File: src/rtl/steer_pkg.sv
// Shared types and constants for the steering command controller.
package steer_pkg;

    localparam int Y_W = 10;
    localparam logic [Y_W-1:0] CENTER_DEF = 10'd512;

    typedef enum logic [1:0] {
        ST_IDLE     = 2'd0,
        ST_TRACK    = 2'd1,
        ST_FAILSAFE = 2'd2
    } steer_state_t;

endpackage

File: src/rtl/steer_cmd_ctrl_slew_limiter.sv
// Combinational slew limiter: moves y_cur toward target by at most SLEW_STEP.
module slew_limiter
    import steer_pkg::*;
#(
    parameter int SLEW_STEP = 8
) (
    input  logic [Y_W-1:0] target,
    input  logic [Y_W-1:0] y_cur,
    output logic [Y_W-1:0] y_next
);

    localparam logic [Y_W:0]   STEP_W = (Y_W + 1)'(SLEW_STEP);
    localparam logic [Y_W-1:0] STEP_Y = Y_W'(SLEW_STEP);

    logic signed [Y_W:0] diff_s;
    logic        [Y_W:0] mag_s;

    // Signed distance to the target, its magnitude, and the limited next value
    always_comb begin
        diff_s = $signed({1'b0, target}) - $signed({1'b0, y_cur});
        if (diff_s[Y_W]) begin
            mag_s = $unsigned(-diff_s);
        end else begin
            mag_s = $unsigned(diff_s);
        end
        if (mag_s <= STEP_W) begin
            y_next = target;
        end else if (diff_s[Y_W]) begin
            y_next = y_cur - STEP_Y;
        end else begin
            y_next = y_cur + STEP_Y;
        end
    end

endmodule

File: src/rtl/steer_cmd_ctrl.sv
// Steering command controller: SPI/test arbitration, link-loss failsafe and
// frame-aligned slew-limited release of the steering command.
module steer_cmd_ctrl
    import steer_pkg::*;
#(
    parameter logic [Y_W-1:0] CENTER         = CENTER_DEF,
    parameter int             SLEW_STEP      = 8,
    parameter int             TIMEOUT_FRAMES = 50
) (
    input  logic           clk,
    input  logic           rst,
    input  logic           enable,
    input  logic           frame_start,
    input  logic [Y_W-1:0] spi_y,
    input  logic           spi_valid,
    input  logic           test_req,
    input  logic [Y_W-1:0] test_y,
    output logic [Y_W-1:0] y_cmd,
    output logic           y_cmd_upd,
    output logic           link_lost,
    output logic [1:0]     state
);

    localparam logic [8:0] TIMEOUT_W = 9'(TIMEOUT_FRAMES);

    steer_state_t   state_r, state_next_s;
    logic [7:0]     miss_r, miss_next_s;
    logic [8:0]     miss_inc_s;
    logic           link_lost_r;
    logic [Y_W-1:0] tgt_spi_r;
    logic           fresh_r;
    logic           test_req_r;
    logic [Y_W-1:0] test_y_r;
    logic [Y_W-1:0] target_s;
    logic [Y_W-1:0] y_next_s;
    logic [Y_W-1:0] y_cmd_r;
    logic           y_cmd_upd_r;

    // State, miss counter and link-lost flag registers
    always_ff @(posedge clk) begin
        if (rst) begin
            state_r     <= ST_IDLE;
            miss_r      <= 8'd0;
            link_lost_r <= 1'b0;
        end else begin
            state_r     <= state_next_s;
            miss_r      <= miss_next_s;
            link_lost_r <= (state_next_s == ST_FAILSAFE);
        end
    end

    // Next-state and miss-count logic; a sample arriving on the frame edge
    // still counts as fresh for the frame that is ending
    always_comb begin
        state_next_s = state_r;
        miss_next_s  = miss_r;
        miss_inc_s   = {1'b0, miss_r} + 9'd1;
        if (!enable) begin
            state_next_s = ST_IDLE;
            miss_next_s  = 8'd0;
        end else begin
            case (state_r)
                ST_IDLE: begin
                    if (spi_valid) begin
                        state_next_s = ST_TRACK;
                        miss_next_s  = 8'd0;
                    end else begin
                        state_next_s = ST_IDLE;
                    end
                end
                ST_TRACK: begin
                    if (frame_start) begin
                        if (fresh_r || spi_valid) begin
                            miss_next_s = 8'd0;
                        end else if (miss_inc_s >= TIMEOUT_W) begin
                            miss_next_s  = miss_inc_s[7:0];
                            state_next_s = ST_FAILSAFE;
                        end else begin
                            miss_next_s = miss_inc_s[7:0];
                        end
                    end else begin
                        miss_next_s = miss_r;
                    end
                end
                ST_FAILSAFE: begin
                    if (spi_valid) begin
                        state_next_s = ST_TRACK;
                        miss_next_s  = 8'd0;
                    end else begin
                        state_next_s = ST_FAILSAFE;
                    end
                end
                default: begin
                    state_next_s = ST_IDLE;
                    miss_next_s  = 8'd0;
                end
            endcase
        end
    end

    // Sample latch, freshness flag and registered copy of the override inputs
    always_ff @(posedge clk) begin
        if (rst) begin
            tgt_spi_r  <= CENTER;
            fresh_r    <= 1'b0;
            test_req_r <= 1'b0;
            test_y_r   <= CENTER;
        end else begin
            if (spi_valid) begin
                tgt_spi_r <= spi_y;
            end
            if (frame_start) begin
                fresh_r <= 1'b0;
            end else if (spi_valid) begin
                fresh_r <= 1'b1;
            end
            test_req_r <= test_req;
            test_y_r   <= test_y;
        end
    end

    // Target selection from registered state and sources
    always_comb begin
        target_s = CENTER;
        case (state_r)
            ST_IDLE:     target_s = CENTER;
            ST_TRACK:    target_s = test_req_r ? test_y_r : tgt_spi_r;
            ST_FAILSAFE: target_s = test_req_r ? test_y_r : CENTER;
            default:     target_s = CENTER;
        endcase
    end

    slew_limiter #(
        .SLEW_STEP(SLEW_STEP)
    ) u_slew (
        .target(target_s),
        .y_cur (y_cmd_r),
        .y_next(y_next_s)
    );

    // Release the slewed command only on PWM frame boundaries
    always_ff @(posedge clk) begin
        if (rst) begin
            y_cmd_r     <= CENTER;
            y_cmd_upd_r <= 1'b0;
        end else begin
            y_cmd_upd_r <= frame_start;
            if (frame_start) begin
                y_cmd_r <= y_next_s;
            end
        end
    end

    assign y_cmd     = y_cmd_r;
    assign y_cmd_upd = y_cmd_upd_r;
    assign link_lost = link_lost_r;
    assign state     = state_r;

endmodule

File: config.mk
export PLATFORM = asap7
export DESIGN_NAME = steer_cmd_ctrl
export DESIGN_NICKNAME = d
export VERILOG_FILES = /design/src/rtl/steer_pkg.sv /design/src/rtl/steer_cmd_ctrl_slew_limiter.sv /design/src/rtl/steer_cmd_ctrl.sv
export SDC_FILE = /design/constraint.sdc
export NUM_CORES = 1
export LEC_CHECK = 0
export ABC_AREA = 1
export CAP_MARGIN = 25
export CORE_MARGIN = 2.5
export CORE_UTILIZATION = 55
export CORNER = WC
export DETAILED_ROUTE_END_ITERATION = 16
export DONT_BUFFER_PORTS = 1
export MAX_ROUTING_LAYER = M5
export PLACE_DENSITY = 0.75
export SLEW_MARGIN = 15
export SYNTH_ARGS = -nofsm -noshare
export SYNTH_HDL_FRONTEND = slang
export SYNTH_SLANG_ARGS = --single-unit
File: constraint.sdc
# times in ps, capacitances in fF
create_clock -name clk -period 780 [get_ports clk]
set_input_delay 78 -clock clk [delete_from_list [all_inputs] [get_ports clk]]
set_output_delay 78 -clock clk [all_outputs]
set_load 1 [all_outputs]
# After elaboration in Yosys (flattened, before gate mapping)
# Cells that the tools add are included.
[classes] add_sub_neg=5 n_lt_le_gt_ge=2 n_eq_ne=5 mux=17 bitwise_logic=1 reduce_logical=6
[ops] operator="$mux 10" count=4
[ops] operator="$mux 8" count=3
[ops] operator="$pmux 10 s2" count=1
[ops] operator="$pmux 8 s2" count=1
[ops] operator="$le 11x4->1 const B" count=1
[ops] operator="$mux 11" count=1
[ops] operator="$neg 11->11" count=1
[ops] operator="$sub 10x10->11" count=1
[ops] operator="$add 10x4->10 const B" count=1
[ops] operator="$mux 2" count=5
[ops] operator="$sub 10x4->10 const B" count=1
[ops] operator="$add 8x1->9 const B" count=1
[ops] operator="$ge 9x6->1 const B" count=1
[ops] operator="$pmux 2 s3" count=1
[ops] operator="$reduce_or 2->1" count=3
[ops] operator="$eq 2x2->1 const B" count=2
[ops] operator="$eq 2x1->1 const B" count=1
[ops] operator="$logic_not 2->1" count=1
[ops] operator="$ne 2x1->1 const B" count=1
[ops] operator="$ne 2x2->1 const B" count=1
[ops] operator="$reduce_and 2->1" count=1
[ops] operator="$logic_or 1x1->1" count=1
[ops] operator="$mux 1" count=1
[ops] operator="$not 1->1" count=1
[totals] reg_bits=44 out_inout_bits=14 word_cells=45

# Depth between registers and ports, before layout
# Gate-level depths: netlist (run 1).
[depth] ltp_word=8 mapped_depth=21

# By module
# A second synthesis (run 1) with hierarchy kept.
[hier_totals] hier_cells=487 area_unflattened_um2=58.728
[modules_own_cells] mod="steer_cmd_ctrl" instances=1 cells_per_inst=232 area_each_um2=29.627 seq_area_each_um2=12.539
[modules_own_cells] mod="slew_limiter" instances=1 cells_per_inst=255 area_each_um2=29.102 seq_area_each_um2=0.000

# Worst setup path before layout (run 1)
# Ideal clock, no wire load.
[synth_timing] kind="reg2reg" startpoint="reg state_r[0], in the netlist state[0]" endpoint="reg y_cmd_r[7], in the netlist y_cmd[7]" arrival_time_ps=725.3 path_slack_ps=24.8 stages_incl_launch_ff=20 n_path_buf=2 period_less_slack_ps=755.2 cell_sequence="DFFHQNx1 -> INVx4 -> NAND2x2 -> NAND2x2 -> INVx4 -> BUFx12f -> OAI21x1 -> NAND2x2 -> NOR2x1 -> NAND2x2 -> NOR3x1 -> NOR2x2 -> BUFx4f -> FAx1 -> INVx1 -> AND3x1 -> NOR2x1 -> XOR2x2 -> NOR2x1 -> OAI21x1"
[synth_via] elab_chain_cells=7 word_cells_on_any_way=9 cone_classes="2 x add/sub; 1 x order compare; 2 x eq/ne; 4 x mux"
[synth_rtl] item="from (decl)" line_no="steer_cmd_ctrl.sv:26" text="steer_state_t state_r, state_next_s;"
[synth_rtl] item="from (signal assigned)" line_no="steer_cmd_ctrl.sv:46" text="state_r <= state_next_s;"
[synth_rtl] item="$eq 2x2->1 or $eq 2x1->1 (tied branches)" line_no="steer_cmd_ctrl.sv:125" text="case (state_r)"
[synth_rtl] item="$pmux 10 s2 (*)" line_no="steer_cmd_ctrl.sv:125"
[synth_rtl] item="$sub 10x10->11" line_no="steer_cmd_ctrl_slew_limiter.sv:20" text="diff_s = $signed({1'b0, target}) - $signed({1'b0, y_cur});"
[synth_rtl] item="$neg 11->11" line_no="steer_cmd_ctrl_slew_limiter.sv:22" text="mag_s = $unsigned(-diff_s);"
[synth_rtl] item="$mux 11" line_no="steer_cmd_ctrl_slew_limiter.sv:21" text="if (diff_s[Y_W]) begin"
[synth_rtl] item="$le 11x4->1" line_no="steer_cmd_ctrl_slew_limiter.sv:26" text="if (mag_s <= STEP_W) begin"
[synth_rtl] item="$mux 10 (*)" line_no="steer_cmd_ctrl_slew_limiter.sv:26"
[synth_rtl] item="to (signal assigned)" line_no="steer_cmd_ctrl.sv:149" text="y_cmd_r <= y_next_s;"
[synth_rtl] item="to (decl)" line_no="steer_cmd_ctrl.sv:36" text="logic [Y_W-1:0] y_cmd_r;"
# Mark *: on every way between the ends. The rest lies on a longest branch, timed or not.
# A chain may end at the register's enable or synchronous reset.

# Worst setup path after layout (run 1)
[layout_timing] startpoint="reg state_r[1], in the netlist state[1]" endpoint="reg y_cmd_r[1], in the netlist y_cmd[1]"
# Same word-level chain as after synthesis.

==> results of run 1 <==
-- logic make-up after synthesis --
family                     after synthesis  synth area share
xor gates and xnor gates                23            0.0638
and+or+nand+nor                        181             0.327
adders and majority gates                1           0.00353
buffers and inverters                   93            0.0989
DFF                                     43             0.217
AOI/OAI and AO/OA                      146             0.289
-- final cells by class --
| class | instances | share of cell area |
|---|---|---|
| timing repair buffer | 62 | 0.0791 |
| multi-input combinational | 352 | 0.625 |
| clock buffer | 8 | 0.0167 |
| tap | 74 | 0.0335 |
| inverter | 71 | 0.0513 |
| sequential | 43 | 0.195 |
-- sequential cells by signal (all words and copies together), names as in the netlist --
signal / flops
y_cmd: 10
y_cmd_upd: 1
test_req_r: 1
fresh_r: 1
miss_r: 8
state: 2
test_y_r: 10
tgt_spi_r: 10
-- synth_stat cells --
master and n:
NOR3x2_ASAP7_75t_R 1, NAND3x2_ASAP7_75t_R 2, AND3x1_ASAP7_75t_R 14, NOR2x1_ASAP7_75t_R 49, BUFx3_ASAP7_75t_R 1, XOR2x2_ASAP7_75t_R 23, OA211x2_ASAP7_75t_R 5, NOR2x2_ASAP7_75t_R 4
AOI211x1_ASAP7_75t_R 2, FAx1_ASAP7_75t_R 1, OA21x2_ASAP7_75t_R 20, BUFx6f_ASAP7_75t_R 2, OAI21x1_ASAP7_75t_R 63, NOR3x1_ASAP7_75t_R 3, INVx1_ASAP7_75t_R 63, AO21x1_ASAP7_75t_R 7
DFFHQNx1_ASAP7_75t_R 43, OR2x2_ASAP7_75t_R 1, INVx3_ASAP7_75t_R 1, NAND2x2_ASAP7_75t_R 9, AO22x1_ASAP7_75t_R 3, OR3x1_ASAP7_75t_R 6, AND2x2_ASAP7_75t_R 27, AO32x1_ASAP7_75t_R 1
NAND3x1_ASAP7_75t_R 20, INVx2_ASAP7_75t_R 5, OAI22x1_ASAP7_75t_R 1, BUFx12f_ASAP7_75t_R 3, NAND2x1_ASAP7_75t_R 42, OR4x1_ASAP7_75t_R 3, BUFx4f_ASAP7_75t_R 2, INVx4_ASAP7_75t_R 2
AOI21x1_ASAP7_75t_R 44, BUFx2_ASAP7_75t_R 14
-- critical path: stages (launching register included) --
cell,delay (ps)
DFFHQNx1_ASAP7_75t_R,117
BUFx3_ASAP7_75t_R,52
NAND2x2_ASAP7_75t_R,37
OAI21x1_ASAP7_75t_R,30
NAND3x1_ASAP7_75t_R,52
BUFx2_ASAP7_75t_R,46
OAI21x1_ASAP7_75t_R,19
AOI21x1_ASAP7_75t_R,37
BUFx2_ASAP7_75t_R,38
AND3x1_ASAP7_75t_R,40
OAI21x1_ASAP7_75t_R,31
NAND2x2_ASAP7_75t_R,32
NOR2x1_ASAP7_75t_R,26
AOI21x1_ASAP7_75t_R,25
INVx1_ASAP7_75t_R,20
NAND3x1_ASAP7_75t_R,23
BUFx3_ASAP7_75t_R,53
OAI21x1_ASAP7_75t_R,25
AOI21x1_ASAP7_75t_R,20
-- per-layer routing --
| layer | vias up | wire length (um) |
|---|---|---|
| M1 | 1671 | - |
| M2 | 2208 | 460 |
| M3 | 194 | 593 |
| M4 | 23 | 139 |
| M5 | 0 | 20 |
| M6 | 0 | 0 |
| M7 | - | 0 |
-- what timing repair did --
item	CTS	global route
hold buffers	23	0
gates resized for setup	2	18
gates cloned	0	1
endpoints found under the hold margin	28	0
setup buffers	4	16
endpoints found under the setup margin	10	10
pin swaps	2	9
-- stage by stage --
step	TNS (ps)	instance area [um2]	std cells	hold slack [ps]	power, mW
floorplan	0	57.8	487	83.4	0.266
global placement	0	59.0	558	72.8	0.285
detailed placement	-22.9	59.0	558	72.6	0.286
CTS	0	62.2	593	5.24	0.326
global route	-11.8	64.5	610	0.951	0.351
finish	0	64.5	610	7.63	0.339
-- worst max path at each step --
stage          cells after the start  endpoint  slack [ps]
2_1_floorplan                     19  y_cmd[7]          25
3_3_place_gp                      17  y_cmd[1]           3
3_5_place_dp                      19  y_cmd[4]         -10
4_1_cts                           18  y_cmd[7]           3
5_1_grt                           20  y_cmd[2]          -4
6_report                          18  y_cmd[1]          29
-- where the power goes --
group / total, mW / internal, mW / leakage [nW] / switching [mW]
Sequential: 0.0647 / 0.0580 / 120 / 0.00655
Combinational: 0.236 / 0.101 / 632 / 0.135
Clock: 0.0375 / 0.0204 / 19.8 / 0.0171
==> impl_metrics.xml, run 1 <==
<?xml version="1.0" encoding="UTF-8"?>
<metrics>
  <group name="routing">
    <metric name="first_pass_iters" unit="">4</metric>
    <metric name="routedWlPerCell" unit="um">1.99</metric>
    <metric name="detail_route.iter0.violations" unit="">63</metric>
    <metric name="wirelength" unit="um">1210</metric>
    <metric name="post_drt_via_cell_ratio" unit="">6.71</metric>
    <metric name="ant_nets" unit="">0</metric>
    <metric name="routed_via_count" unit="">4096</metric>
    <metric name="remaining_drc_errors" unit="">0</metric>
  </group>
  <group name="power">
    <metric name="powerDensity" unit="nW/um2">5250</metric>
    <metric name="power.static_leakage" unit="nW">772</metric>
    <metric name="ir_drop" unit="V">0.00325</metric>
  </group>
  <group name="die">
    <metric name="die_x" unit="um">15.3</metric>
    <metric name="initial_core_util" unit="">0.567</metric>
    <metric name="core_area" unit="um2">102</metric>
    <metric name="die_area" unit="um2">233</metric>
    <metric name="floorplan.io_pins" unit="">40</metric>
    <metric name="floorplan.rows" unit="">37</metric>
    <metric name="die_y" unit="um">15.3</metric>
  </group>
  <group name="yosys">
    <metric name="synth.yosys.warnings" unit="">1</metric>
    <metric name="ys_seq_elements" unit="">43</metric>
    <metric name="synth_seq_area_share" unit="">0.217</metric>
    <metric name="syn-cell-area" unit="um2">57.8</metric>
    <metric name="ys_top_cells_by_area" unit="">DFFHQNx1_ASAP7_75t_R 22%, OAI21x1_ASAP7_75t_R 13%, AOI21x1_ASAP7_75t_R 8.9%</metric>
    <metric name="yosys.cell_types.count" unit="">34</metric>
    <metric name="post_synthesis_cell_count" unit="">487</metric>
    <metric name="synth_top_cell_area_share" unit="">0.217</metric>
    <metric name="synth_largest_area_cell" unit="">DFFHQNx1_ASAP7_75t_R</metric>
    <metric name="synth.net_count" unit="">514</metric>
    <metric name="synth.avg_cell_area" unit="um2">0.119</metric>
  </group>
  <group name="clock_network">
    <metric name="clock_tree.root_cell" unit="">BUFx2_ASAP7_75t_R</metric>
    <metric name="cts.clk_slew.worst_paths" unit="ps">65</metric>
    <metric name="cts_inserted_buffers" unit="">5</metric>
    <metric name="clock_latency" unit="ps">83</metric>
    <metric name="cts.sink_count" unit="">43</metric>
    <metric name="clk_path_buf_depth" unit="">2</metric>
    <metric name="clock_tree_from_tritoncts" unit="">built</metric>
    <metric name="htreeDepth" unit="">2</metric>
  </group>
  <group name="placed_design">
    <metric name="post-dp-hpwl" unit="um">978</metric>
    <metric name="io_buffer_count" unit="">0</metric>
    <metric name="place.gp.congestion" unit="">0.650</metric>
    <metric name="place_worst_setup_slack" unit="ps">-9.54</metric>
  </group>
  <group name="worst_setup_path">
    <metric name="worst-setup-path-type" unit="">reg -&gt; reg</metric>
    <metric name="timing.critical_path.required" unit="ps">841</metric>
    <metric name="critical_path_source" unit="">state[1]</metric>
    <metric name="timing.critical_path.arrival" unit="ps">811</metric>
    <metric name="reg2reg_from" unit="">state[1]</metric>
    <metric name="rrSetupSlack" unit="ps">29</metric>
    <metric name="r2r_cells" unit="">18</metric>
    <metric name="highest_net_fanout_along_the_worst_path" unit="">11</metric>
    <metric name="timing.critical_path.from_type" unit="">flip-flop</metric>
    <metric name="timing.critical_path.to_type" unit="">flip-flop</metric>
    <metric name="r2r_end" unit="">y_cmd[1]</metric>
  </group>
  <group name="worst_hold_path">
    <metric name="min_to" unit="">tgt_spi_r[0]</metric>
    <metric name="worst_hold_startpoint" unit="">spi_y[0]</metric>
    <metric name="hold-path-cell-count" unit="">1</metric>
    <metric name="worst_min_delay_path_class" unit="">in -&gt; reg</metric>
  </group>
  <group name="job">
    <metric name="timing.max_cap.violations" unit="">0</metric>
  </group>
  <group name="final_layout">
    <metric name="diodes" unit="">0</metric>
    <metric name="multi_input_area" unit="um2">40.3</metric>
    <metric name="mostFrequentLayoutCell" unit="">OAI21x1_ASAP7_75t_R</metric>
    <metric name="layout_common_cells" unit="">63 x OAI21x1_ASAP7_75t_R, 62 x INVx1_ASAP7_75t_R, 58 x BUFx2_ASAP7_75t_R, 46 x NOR2x1_ASAP7_75t_R, 44 x AOI21x1_ASAP7_75t_R</metric>
    <metric name="layout.filler_cells" unit="">516</metric>
    <metric name="design.final.nets" unit="">562</metric>
    <metric name="utilization" unit="">0.633</metric>
    <metric name="drive_gt1_frac" unit="">0.336</metric>
    <metric name="layout_overhead_on_the_synthesized_area" unit="%">11.6</metric>
    <metric name="layout.area.seq" unit="um2">12.6</metric>
  </group>
  <group name="sta">
    <metric name="hold_viol_final" unit="">0</metric>
    <metric name="relSlewSlack" unit="">0.309</metric>
    <metric name="tightestPinTransition" unit="ps">221</metric>
    <metric name="max_clock_freq" unit="MHz">1330</metric>
    <metric name="clock_skew" unit="ps">7.42</metric>
    <metric name="report.final.slew_viol_count" unit="">0</metric>
    <metric name="report.final.setup_viol" unit="">0</metric>
    <metric name="post-route-period-util" unit="">0.962</metric>
    <metric name="setup_ws" unit="ps">29.4</metric>
    <metric name="finalCriticalPeriod" unit="ps">751</metric>
  </group>
  <group name="grt">
    <metric name="grt_first_pass_wirelength" unit="um">1850</metric>
    <metric name="gr-max-usage-layer" unit="">M2</metric>
    <metric name="grt_pass1_vias" unit="">3703</metric>
    <metric name="use_m4" unit="">0.0286</metric>
    <metric name="grt.m3_usage" unit="">0.125</metric>
    <metric name="grt_max_degree" unit="">23</metric>
    <metric name="globalRoute.totalOverflow" unit="">0</metric>
    <metric name="track_usage" unit="">0.0797</metric>
    <metric name="m2_usage" unit="">0.133</metric>
  </group>
  <group name="run_status">
    <metric name="outcome" unit="">completed</metric>
  </group>
</metrics>
Power figures use the tool's default switching activity.
==> inputs of run 2 (changes only) <==
--- a/config.mk
+++ b/config.mk
@@ -7,6 +7,7 @@
 export LEC_CHECK = 0
 export ABC_AREA = 1
 export CAP_MARGIN = 25
+export CORE_ASPECT_RATIO = 1.1
 export CORE_MARGIN = 2.5
 export CORE_UTILIZATION = 55
 export CORNER = WC
==> impl_metrics.xml, run 2 (synthesis results as in run 1) <==
<?xml version="1.0" encoding="UTF-8"?>
<metrics>
  <group name="placed_design">
    <metric name="place.gp.congestion" unit="">0.664</metric>
    <metric name="place_worst_setup_slack" unit="ps">-8.39</metric>
    <metric name="postPlaceCellArea" unit="um2">59.7</metric>
    <metric name="post-dp-hpwl" unit="um">966</metric>
    <metric name="io_buffer_count" unit="">0</metric>
  </group>
  <group name="worst_setup_path">
    <metric name="r2r_cells" unit="">19</metric>
    <metric name="timing.critical_path.from_type" unit="">flip-flop</metric>
    <metric name="cp-endpoint" unit="">y_cmd[1]</metric>
    <metric name="worst-setup-path-type" unit="">reg -&gt; reg</metric>
    <metric name="path_cells" unit="">BUFx6f -&gt; NAND2x2 -&gt; NAND2x2 -&gt; BUFx6f -&gt; BUFx2 -&gt; NAND2x1 -&gt; XOR2x2 -&gt; NAND2x1 -&gt; NOR2x1 -&gt; NAND3x1 -&gt; NAND2x1 -&gt; NOR2x1 -&gt; NOR2x1 -&gt; AOI21x1 -&gt; INVx1 -&gt; NAND3x1 -&gt; BUFx6f -&gt; OAI21x1 -&gt; AOI21x1</metric>
    <metric name="timing.critical_path.arrival" unit="ps">821</metric>
    <metric name="reg2reg_from" unit="">state[0]</metric>
    <metric name="rrSetupSlack" unit="ps">22</metric>
    <metric name="critPathSlowestCell" unit="">DFFHQNx1_ASAP7_75t_R</metric>
    <metric name="critical_path_source" unit="">state[0]</metric>
    <metric name="timing.critical_path.to_type" unit="">flip-flop</metric>
    <metric name="critical_path_s_largest_stage_delay" unit="ps">114</metric>
    <metric name="timing.critical_path.required" unit="ps">843</metric>
    <metric name="highest_net_fanout_along_the_worst_path" unit="">11</metric>
    <metric name="r2r_end" unit="">y_cmd[1]</metric>
  </group>
  <group name="final_layout">
    <metric name="layout_overhead_on_the_synthesized_area" unit="%">11.5</metric>
    <metric name="multi_input_area" unit="um2">39.8</metric>
    <metric name="layout_common_cells" unit="">67 x BUFx2_ASAP7_75t_R, 63 x OAI21x1_ASAP7_75t_R, 62 x INVx1_ASAP7_75t_R, 47 x NOR2x1_ASAP7_75t_R, 44 x AOI21x1_ASAP7_75t_R</metric>
    <metric name="layout.area.seq" unit="um2">12.5</metric>
    <metric name="drive_gt1_frac" unit="">0.341</metric>
    <metric name="final_non_filler_cell_area" unit="um2">64.4</metric>
    <metric name="diodes" unit="">0</metric>
    <metric name="mostFrequentLayoutCell" unit="">BUFx2_ASAP7_75t_R</metric>
    <metric name="utilization" unit="">0.629</metric>
    <metric name="design.final.nets" unit="">572</metric>
    <metric name="layout.filler_cells" unit="">541</metric>
  </group>
  <group name="grt">
    <metric name="grt_pass1_vias" unit="">3788</metric>
    <metric name="grt_first_pass_wirelength" unit="um">1890</metric>
    <metric name="globalRoute.totalOverflow" unit="">0</metric>
    <metric name="grt_max_degree" unit="">23</metric>
    <metric name="track_usage" unit="">0.0815</metric>
  </group>
  <group name="routing">
    <metric name="first_pass_iters" unit="">4</metric>
    <metric name="remaining_drc_errors" unit="">0</metric>
    <metric name="ant_nets" unit="">0</metric>
    <metric name="wirelength" unit="um">1200</metric>
    <metric name="detail_route.iter0.violations" unit="">66</metric>
    <metric name="routed_via_count" unit="">4107</metric>
    <metric name="post_drt_via_cell_ratio" unit="">6.58</metric>
    <metric name="routedWlPerCell" unit="um">1.92</metric>
  </group>
  <group name="clock_network">
    <metric name="clock_latency" unit="ps">84</metric>
    <metric name="cts.clk_slew.worst_paths" unit="ps">60</metric>
    <metric name="cts.sink_count" unit="">43</metric>
    <metric name="clock_tree.root_cell" unit="">BUFx2_ASAP7_75t_R</metric>
    <metric name="cts_inserted_buffers" unit="">5</metric>
    <metric name="htreeDepth" unit="">2</metric>
    <metric name="clk_path_buf_depth" unit="">2</metric>
    <metric name="clock_tree_from_tritoncts" unit="">built</metric>
  </group>
  <group name="sta">
    <metric name="report.final.slew_viol_count" unit="">0</metric>
    <metric name="report.final.setup_viol" unit="">0</metric>
    <metric name="post-route-period-util" unit="">0.971</metric>
    <metric name="relSlewSlack" unit="">0.499</metric>
    <metric name="max_clock_freq" unit="MHz">1320</metric>
    <metric name="setup_ws" unit="ps">22.5</metric>
    <metric name="finalCriticalPeriod" unit="ps">758</metric>
    <metric name="hold_viol_final" unit="">0</metric>
    <metric name="tightestPinTransition" unit="ps">160</metric>
    <metric name="clock_skew" unit="ps">8.44</metric>
  </group>
  <group name="power">
    <metric name="power.static_leakage" unit="nW">770</metric>
    <metric name="ir_drop" unit="V">0.00240</metric>
    <metric name="powerDensity" unit="nW/um2">4930</metric>
  </group>
  <group name="worst_hold_path">
    <metric name="worst_min_delay_path_class" unit="">in -&gt; reg</metric>
  </group>
  <group name="die">
    <metric name="die_x" unit="um">14.8</metric>
    <metric name="floorplan.io_pins" unit="">40</metric>
    <metric name="initial_core_util" unit="">0.565</metric>
    <metric name="core_area" unit="um2">102</metric>
    <metric name="die_y" unit="um">15.8</metric>
    <metric name="floorplan.rows" unit="">39</metric>
    <metric name="die_area" unit="um2">233</metric>
  </group>
  <group name="run_status">
    <metric name="outcome" unit="">completed</metric>
  </group>
  <group name="job">
    <metric name="timing.max_cap.violations" unit="">0</metric>
  </group>
</metrics>
==> run 2: cell types whose count changed in the layout (fill, tap and decap cells not counted), moves of 2 or more <==
cell	change
BUFx2_ASAP7_75t_R	+9
NAND2x2_ASAP7_75t_R	-2
BUFx5_ASAP7_75t_R	+2
NAND2x1_ASAP7_75t_R	+2
INVx5_ASAP7_75t_R	+2
==> run 2: how the worst min path moves through the flow <==
stage                 startpoint           end  depth (start not counted)
CTS                     spi_y[2]  tgt_spi_r[2]                          1
floorplan           tgt_spi_r[9]  tgt_spi_r[9]                          1
global placement             rst      y_cmd[0]                          1
finish                 spi_valid       fresh_r                          1
global route           spi_valid       fresh_r                          1
detailed placement           rst      y_cmd[0]                          1
==> run 2: power by group <==
part	internal (mW)	switching (mW)	leakage, nW
clock network	0.00863	0.0165	9.31
logic	0.0987	0.129	641
registers	0.0580	0.00675	120
total	0.165	0.152	770
==> run 2: through the flow <==
stage                     std cells  power (mW)  TNS, ps  hold WS (ps)
after global placement          569       0.285        0          72.1
after global routing            624       0.332    -5.11        -0.715
after CTS                       604       0.314        0          6.89
final                           624       0.318        0          10.9
after detailed placement        569       0.287    -66.7          72.3
after floorplan                 487       0.266        0          83.4
==> run 2: repair_timing <==
| item | 4_1_cts | 5_1_grt |
|---|---|---|
| hold buffers | 24 | 4 |
| setup buffers | 3 | 16 |
| gates resized for setup | 2 | 19 |
| pin swaps | 1 | 10 |
| gates cloned | 0 | 0 |
| hold endpoints to repair | 29 | 4 |
| endpoints found under the setup margin | 10 | 10 |
==> run 2: final cells by class <==
class | count | area share
Tap cell | 78 | 0.0353
Multi-Input combinational cell | 351 | 0.617
Sequential cell | 43 | 0.195
Inverter | 71 | 0.0518
Clock inverter | 1 | 0.00158
Timing Repair Buffer | 73 | 0.0907
Clock buffer | 7 | 0.00860
==> run 2: critical path: cells and delay by family (launching register included) <==
family	cells	cell delay (ps)
AOI/OAI and AO/OA	3	77
xor gates and xnor gates	1	55
buffers and inverters	5	177
DFF	1	114
and+or+nand+nor	10	306
==> run 2: metal layers <==
metal / routed length, um / track usage / share of wire / up-vias
M5: 34 / 0.0148 / 0.028 / 0
M7: 0 / - / 0 / -
M3: 632 / 0.134 / 0.53 / 147
M4: 113 / 0.0296 / 0.094 / 25
M6: 0 / - / 0 / 0
M2: 416 / 0.124 / 0.35 / 2246
M1: - / - / - / 1689
==> inputs of run 3 (changes only) <==
--- a/config.mk
+++ b/config.mk
@@ -11,6 +11,7 @@
 export CORE_MARGIN = 2.5
 export CORE_UTILIZATION = 55
 export CORNER = WC
+export CTS_BUF_LIST = BUFx4_ASAP7_75t_R BUFx8_ASAP7_75t_R
 export DETAILED_ROUTE_END_ITERATION = 16
 export DONT_BUFFER_PORTS = 1
 export MAX_ROUTING_LAYER = M5
==> impl_metrics.xml, run 3 (synthesis results as in run 1) <==
<?xml version="1.0" encoding="UTF-8"?>
<metrics>
  <group name="worst_setup_path">
    <metric name="highest_net_fanout_along_the_worst_path" unit="">11</metric>
    <metric name="timing.critical_path.to_type" unit="">flip-flop</metric>
    <metric name="timing.critical_path.required" unit="ps">842</metric>
    <metric name="path_depth" unit="">18</metric>
    <metric name="r2r_end" unit="">y_cmd[1]</metric>
    <metric name="critPathSlowestCell" unit="">DFFHQNx1_ASAP7_75t_R</metric>
    <metric name="rrSetupSlack" unit="ps">31</metric>
    <metric name="critPathTopFamily" unit="">simple AND/OR/NAND/NOR gates</metric>
    <metric name="path_cells" unit="">BUFx6f -&gt; NAND2x2 -&gt; NAND2x2 -&gt; BUFx2 -&gt; AOI21x1 -&gt; OAI21x1 -&gt; BUFx2 -&gt; NAND3x1 -&gt; AND3x1 -&gt; OAI21x1 -&gt; NAND2x2 -&gt; NOR2x1 -&gt; AOI21x1 -&gt; INVx1 -&gt; NAND3x1 -&gt; BUFx4f -&gt; OAI21x1 -&gt; AOI21x1</metric>
    <metric name="critical_path_source" unit="">state[0]</metric>
    <metric name="reg2reg_from" unit="">state[0]</metric>
    <metric name="r2r_cells" unit="">18</metric>
    <metric name="critical_path_s_largest_stage_delay" unit="ps">105</metric>
    <metric name="timing.critical_path.from_type" unit="">flip-flop</metric>
    <metric name="cp-endpoint" unit="">y_cmd[1]</metric>
    <metric name="worst-setup-path-type" unit="">reg -&gt; reg</metric>
    <metric name="timing.critical_path.arrival" unit="ps">812</metric>
    <metric name="worstPathBufferInverterCount" unit="">5</metric>
  </group>
  <group name="placed_design">
    <metric name="place.gp.congestion" unit="">0.664</metric>
    <metric name="postPlaceCellArea" unit="um2">59.7</metric>
    <metric name="post-dp-hpwl" unit="um">966</metric>
    <metric name="place_worst_setup_slack" unit="ps">-8.39</metric>
    <metric name="io_buffer_count" unit="">0</metric>
  </group>
  <group name="clock_network">
    <metric name="htreeDepth" unit="">2</metric>
    <metric name="clk_path_buf_depth" unit="">2</metric>
    <metric name="clock_tree_from_tritoncts" unit="">built</metric>
    <metric name="clock_latency" unit="ps">83</metric>
    <metric name="cts.sink_count" unit="">43</metric>
    <metric name="cts_inserted_buffers" unit="">5</metric>
    <metric name="cts.clk_slew.worst_paths" unit="ps">40</metric>
    <metric name="clock_tree.root_cell" unit="">BUFx4_ASAP7_75t_R</metric>
  </group>
  <group name="final_layout">
    <metric name="drive_gt1_frac" unit="">0.327</metric>
    <metric name="design.final.nets" unit="">565</metric>
    <metric name="mostFrequentLayoutCell" unit="">OAI21x1_ASAP7_75t_R</metric>
    <metric name="final_non_filler_cell_area" unit="um2">63.9</metric>
    <metric name="layout_overhead_on_the_synthesized_area" unit="%">10.5</metric>
    <metric name="diodes" unit="">0</metric>
    <metric name="layout_common_cells" unit="">63 x OAI21x1_ASAP7_75t_R, 62 x INVx1_ASAP7_75t_R, 56 x BUFx2_ASAP7_75t_R, 49 x NOR2x1_ASAP7_75t_R, 44 x AOI21x1_ASAP7_75t_R</metric>
  </group>
  <group name="die">
    <metric name="core_area" unit="um2">102</metric>
    <metric name="floorplan.io_pins" unit="">40</metric>
    <metric name="die_x" unit="um">14.8</metric>
    <metric name="die_y" unit="um">15.8</metric>
    <metric name="initial_core_util" unit="">0.565</metric>
    <metric name="floorplan.rows" unit="">39</metric>
    <metric name="die_area" unit="um2">233</metric>
  </group>
  <group name="routing">
    <metric name="remaining_drc_errors" unit="">0</metric>
    <metric name="post_drt_via_cell_ratio" unit="">6.54</metric>
    <metric name="detail_route.iter0.violations" unit="">80</metric>
    <metric name="wirelength" unit="um">1180</metric>
    <metric name="first_pass_iters" unit="">4</metric>
    <metric name="routedWlPerCell" unit="um">1.92</metric>
    <metric name="ant_nets" unit="">0</metric>
    <metric name="routed_via_count" unit="">4033</metric>
  </group>
  <group name="worst_hold_path">
    <metric name="hold-path-cell-count" unit="">2</metric>
    <metric name="worst_min_delay_path_class" unit="">in -&gt; reg</metric>
  </group>
  <group name="grt">
    <metric name="globalRoute.totalOverflow" unit="">0</metric>
    <metric name="grt_max_degree" unit="">23</metric>
    <metric name="track_usage" unit="">0.0807</metric>
    <metric name="grt_pass1_vias" unit="">3735</metric>
    <metric name="grt_first_pass_wirelength" unit="um">1860</metric>
  </group>
  <group name="sta">
    <metric name="max_clock_freq" unit="MHz">1330</metric>
    <metric name="finalCriticalPeriod" unit="ps">749</metric>
    <metric name="report.final.setup_viol" unit="">0</metric>
    <metric name="final.setup.tns" unit="ps">0</metric>
    <metric name="hold_viol_final" unit="">0</metric>
    <metric name="relSlewSlack" unit="">0.510</metric>
    <metric name="tightestPinTransition" unit="ps">157</metric>
    <metric name="post-route-period-util" unit="">0.960</metric>
    <metric name="clock_skew" unit="ps">5.40</metric>
    <metric name="setup_ws" unit="ps">30.8</metric>
    <metric name="report.final.slew_viol_count" unit="">0</metric>
  </group>
  <group name="power">
    <metric name="power.static_leakage" unit="nW">758</metric>
    <metric name="overall_power_of_the_completed_layout" unit="mW">0.322</metric>
    <metric name="powerDensity" unit="nW/um2">5040</metric>
    <metric name="ir_drop" unit="V">0.00240</metric>
  </group>
  <group name="job">
    <metric name="timing.max_cap.violations" unit="">0</metric>
  </group>
  <group name="run_status">
    <metric name="outcome" unit="">completed</metric>
  </group>
</metrics>
run 3: cell count changes in the layout (fill, tap and decap cells not counted), sizes merged:
cell	before	now
BUF	80	72
NAND2	51	52
run 3: area by class of cell:
type,count,area [um2]
fill,548,38.5
tap,78,2.27
inverter,71,3.32
clock inverter,1,0.102
timing repair buffer,65,5.10
multi-input combinational,352,39.7
sequential,43,12.5
clock buffer,7,0.787
run 3: repair_timing:
| action | in CTS | in global routing |
|---|---|---|
| hold endpoints to repair | 20 | 12 |
| setup buffers | 1 | 13 |
| cloned | 0 | 1 |
| endpoints found under the setup margin | 10 | 10 |
| resized for setup | 2 | 9 |
| hold buffers | 14 | 11 |
| pin swaps | 0 | 6 |
run 3: metrics by stage:
step | utilization | std cells | hold WS (ps)
floorplan | - | 487 | 83.4
global placement | 0.583 | 569 | 72.1
detailed placement | 0.583 | 569 | 72.3
CTS | 0.603 | 592 | 0.233
global route | 0.624 | 617 | 1.29
finish | 0.624 | 617 | 2.80
run 3: worst min-delay path by stage:
stage,start,end,slack (ps)
after floorplan,tgt_spi_r[9],tgt_spi_r[9],83
after global placement,rst,y_cmd[0],72
after detailed placement,rst,y_cmd[0],72
after CTS,rst,y_cmd[8],0.2
after global routing,rst,test_y_r[9],1
final,rst,y_cmd[6],3
run 3: power by group:
group / total (mW) / switching [mW] / internal (mW)
clock network: 0.0313 / 0.0164 / 0.0149
registers: 0.0650 / 0.00680 / 0.0581
logic: 0.226 / 0.128 / 0.0972
run 3: routing by layer:
layer / wire [um] / share of wire / GRT usage
M2: 410 / 0.35 / 0.123
M3: 620 / 0.52 / 0.131
M4: 114 / 0.096 / 0.0299
M5: 37 / 0.031 / 0.0165
M6: 0 / 0 / -
M7: 0 / 0 / -
run 3: worst register-to-register path, stage delays in order (launching register included):
cell	delay (ps)
DFFHQNx1_ASAP7_75t_R	105
BUFx6f_ASAP7_75t_R	41
NAND2x2_ASAP7_75t_R	27
NAND2x2_ASAP7_75t_R	32
BUFx2_ASAP7_75t_R	50
AOI21x1_ASAP7_75t_R	36
OAI21x1_ASAP7_75t_R	38
BUFx2_ASAP7_75t_R	45
NAND3x1_ASAP7_75t_R	40
AND3x1_ASAP7_75t_R	51
OAI21x1_ASAP7_75t_R	27
NAND2x2_ASAP7_75t_R	31
NOR2x1_ASAP7_75t_R	26
AOI21x1_ASAP7_75t_R	36
INVx1_ASAP7_75t_R	25
NAND3x1_ASAP7_75t_R	28
BUFx4f_ASAP7_75t_R	48
OAI21x1_ASAP7_75t_R	26
AOI21x1_ASAP7_75t_R	20
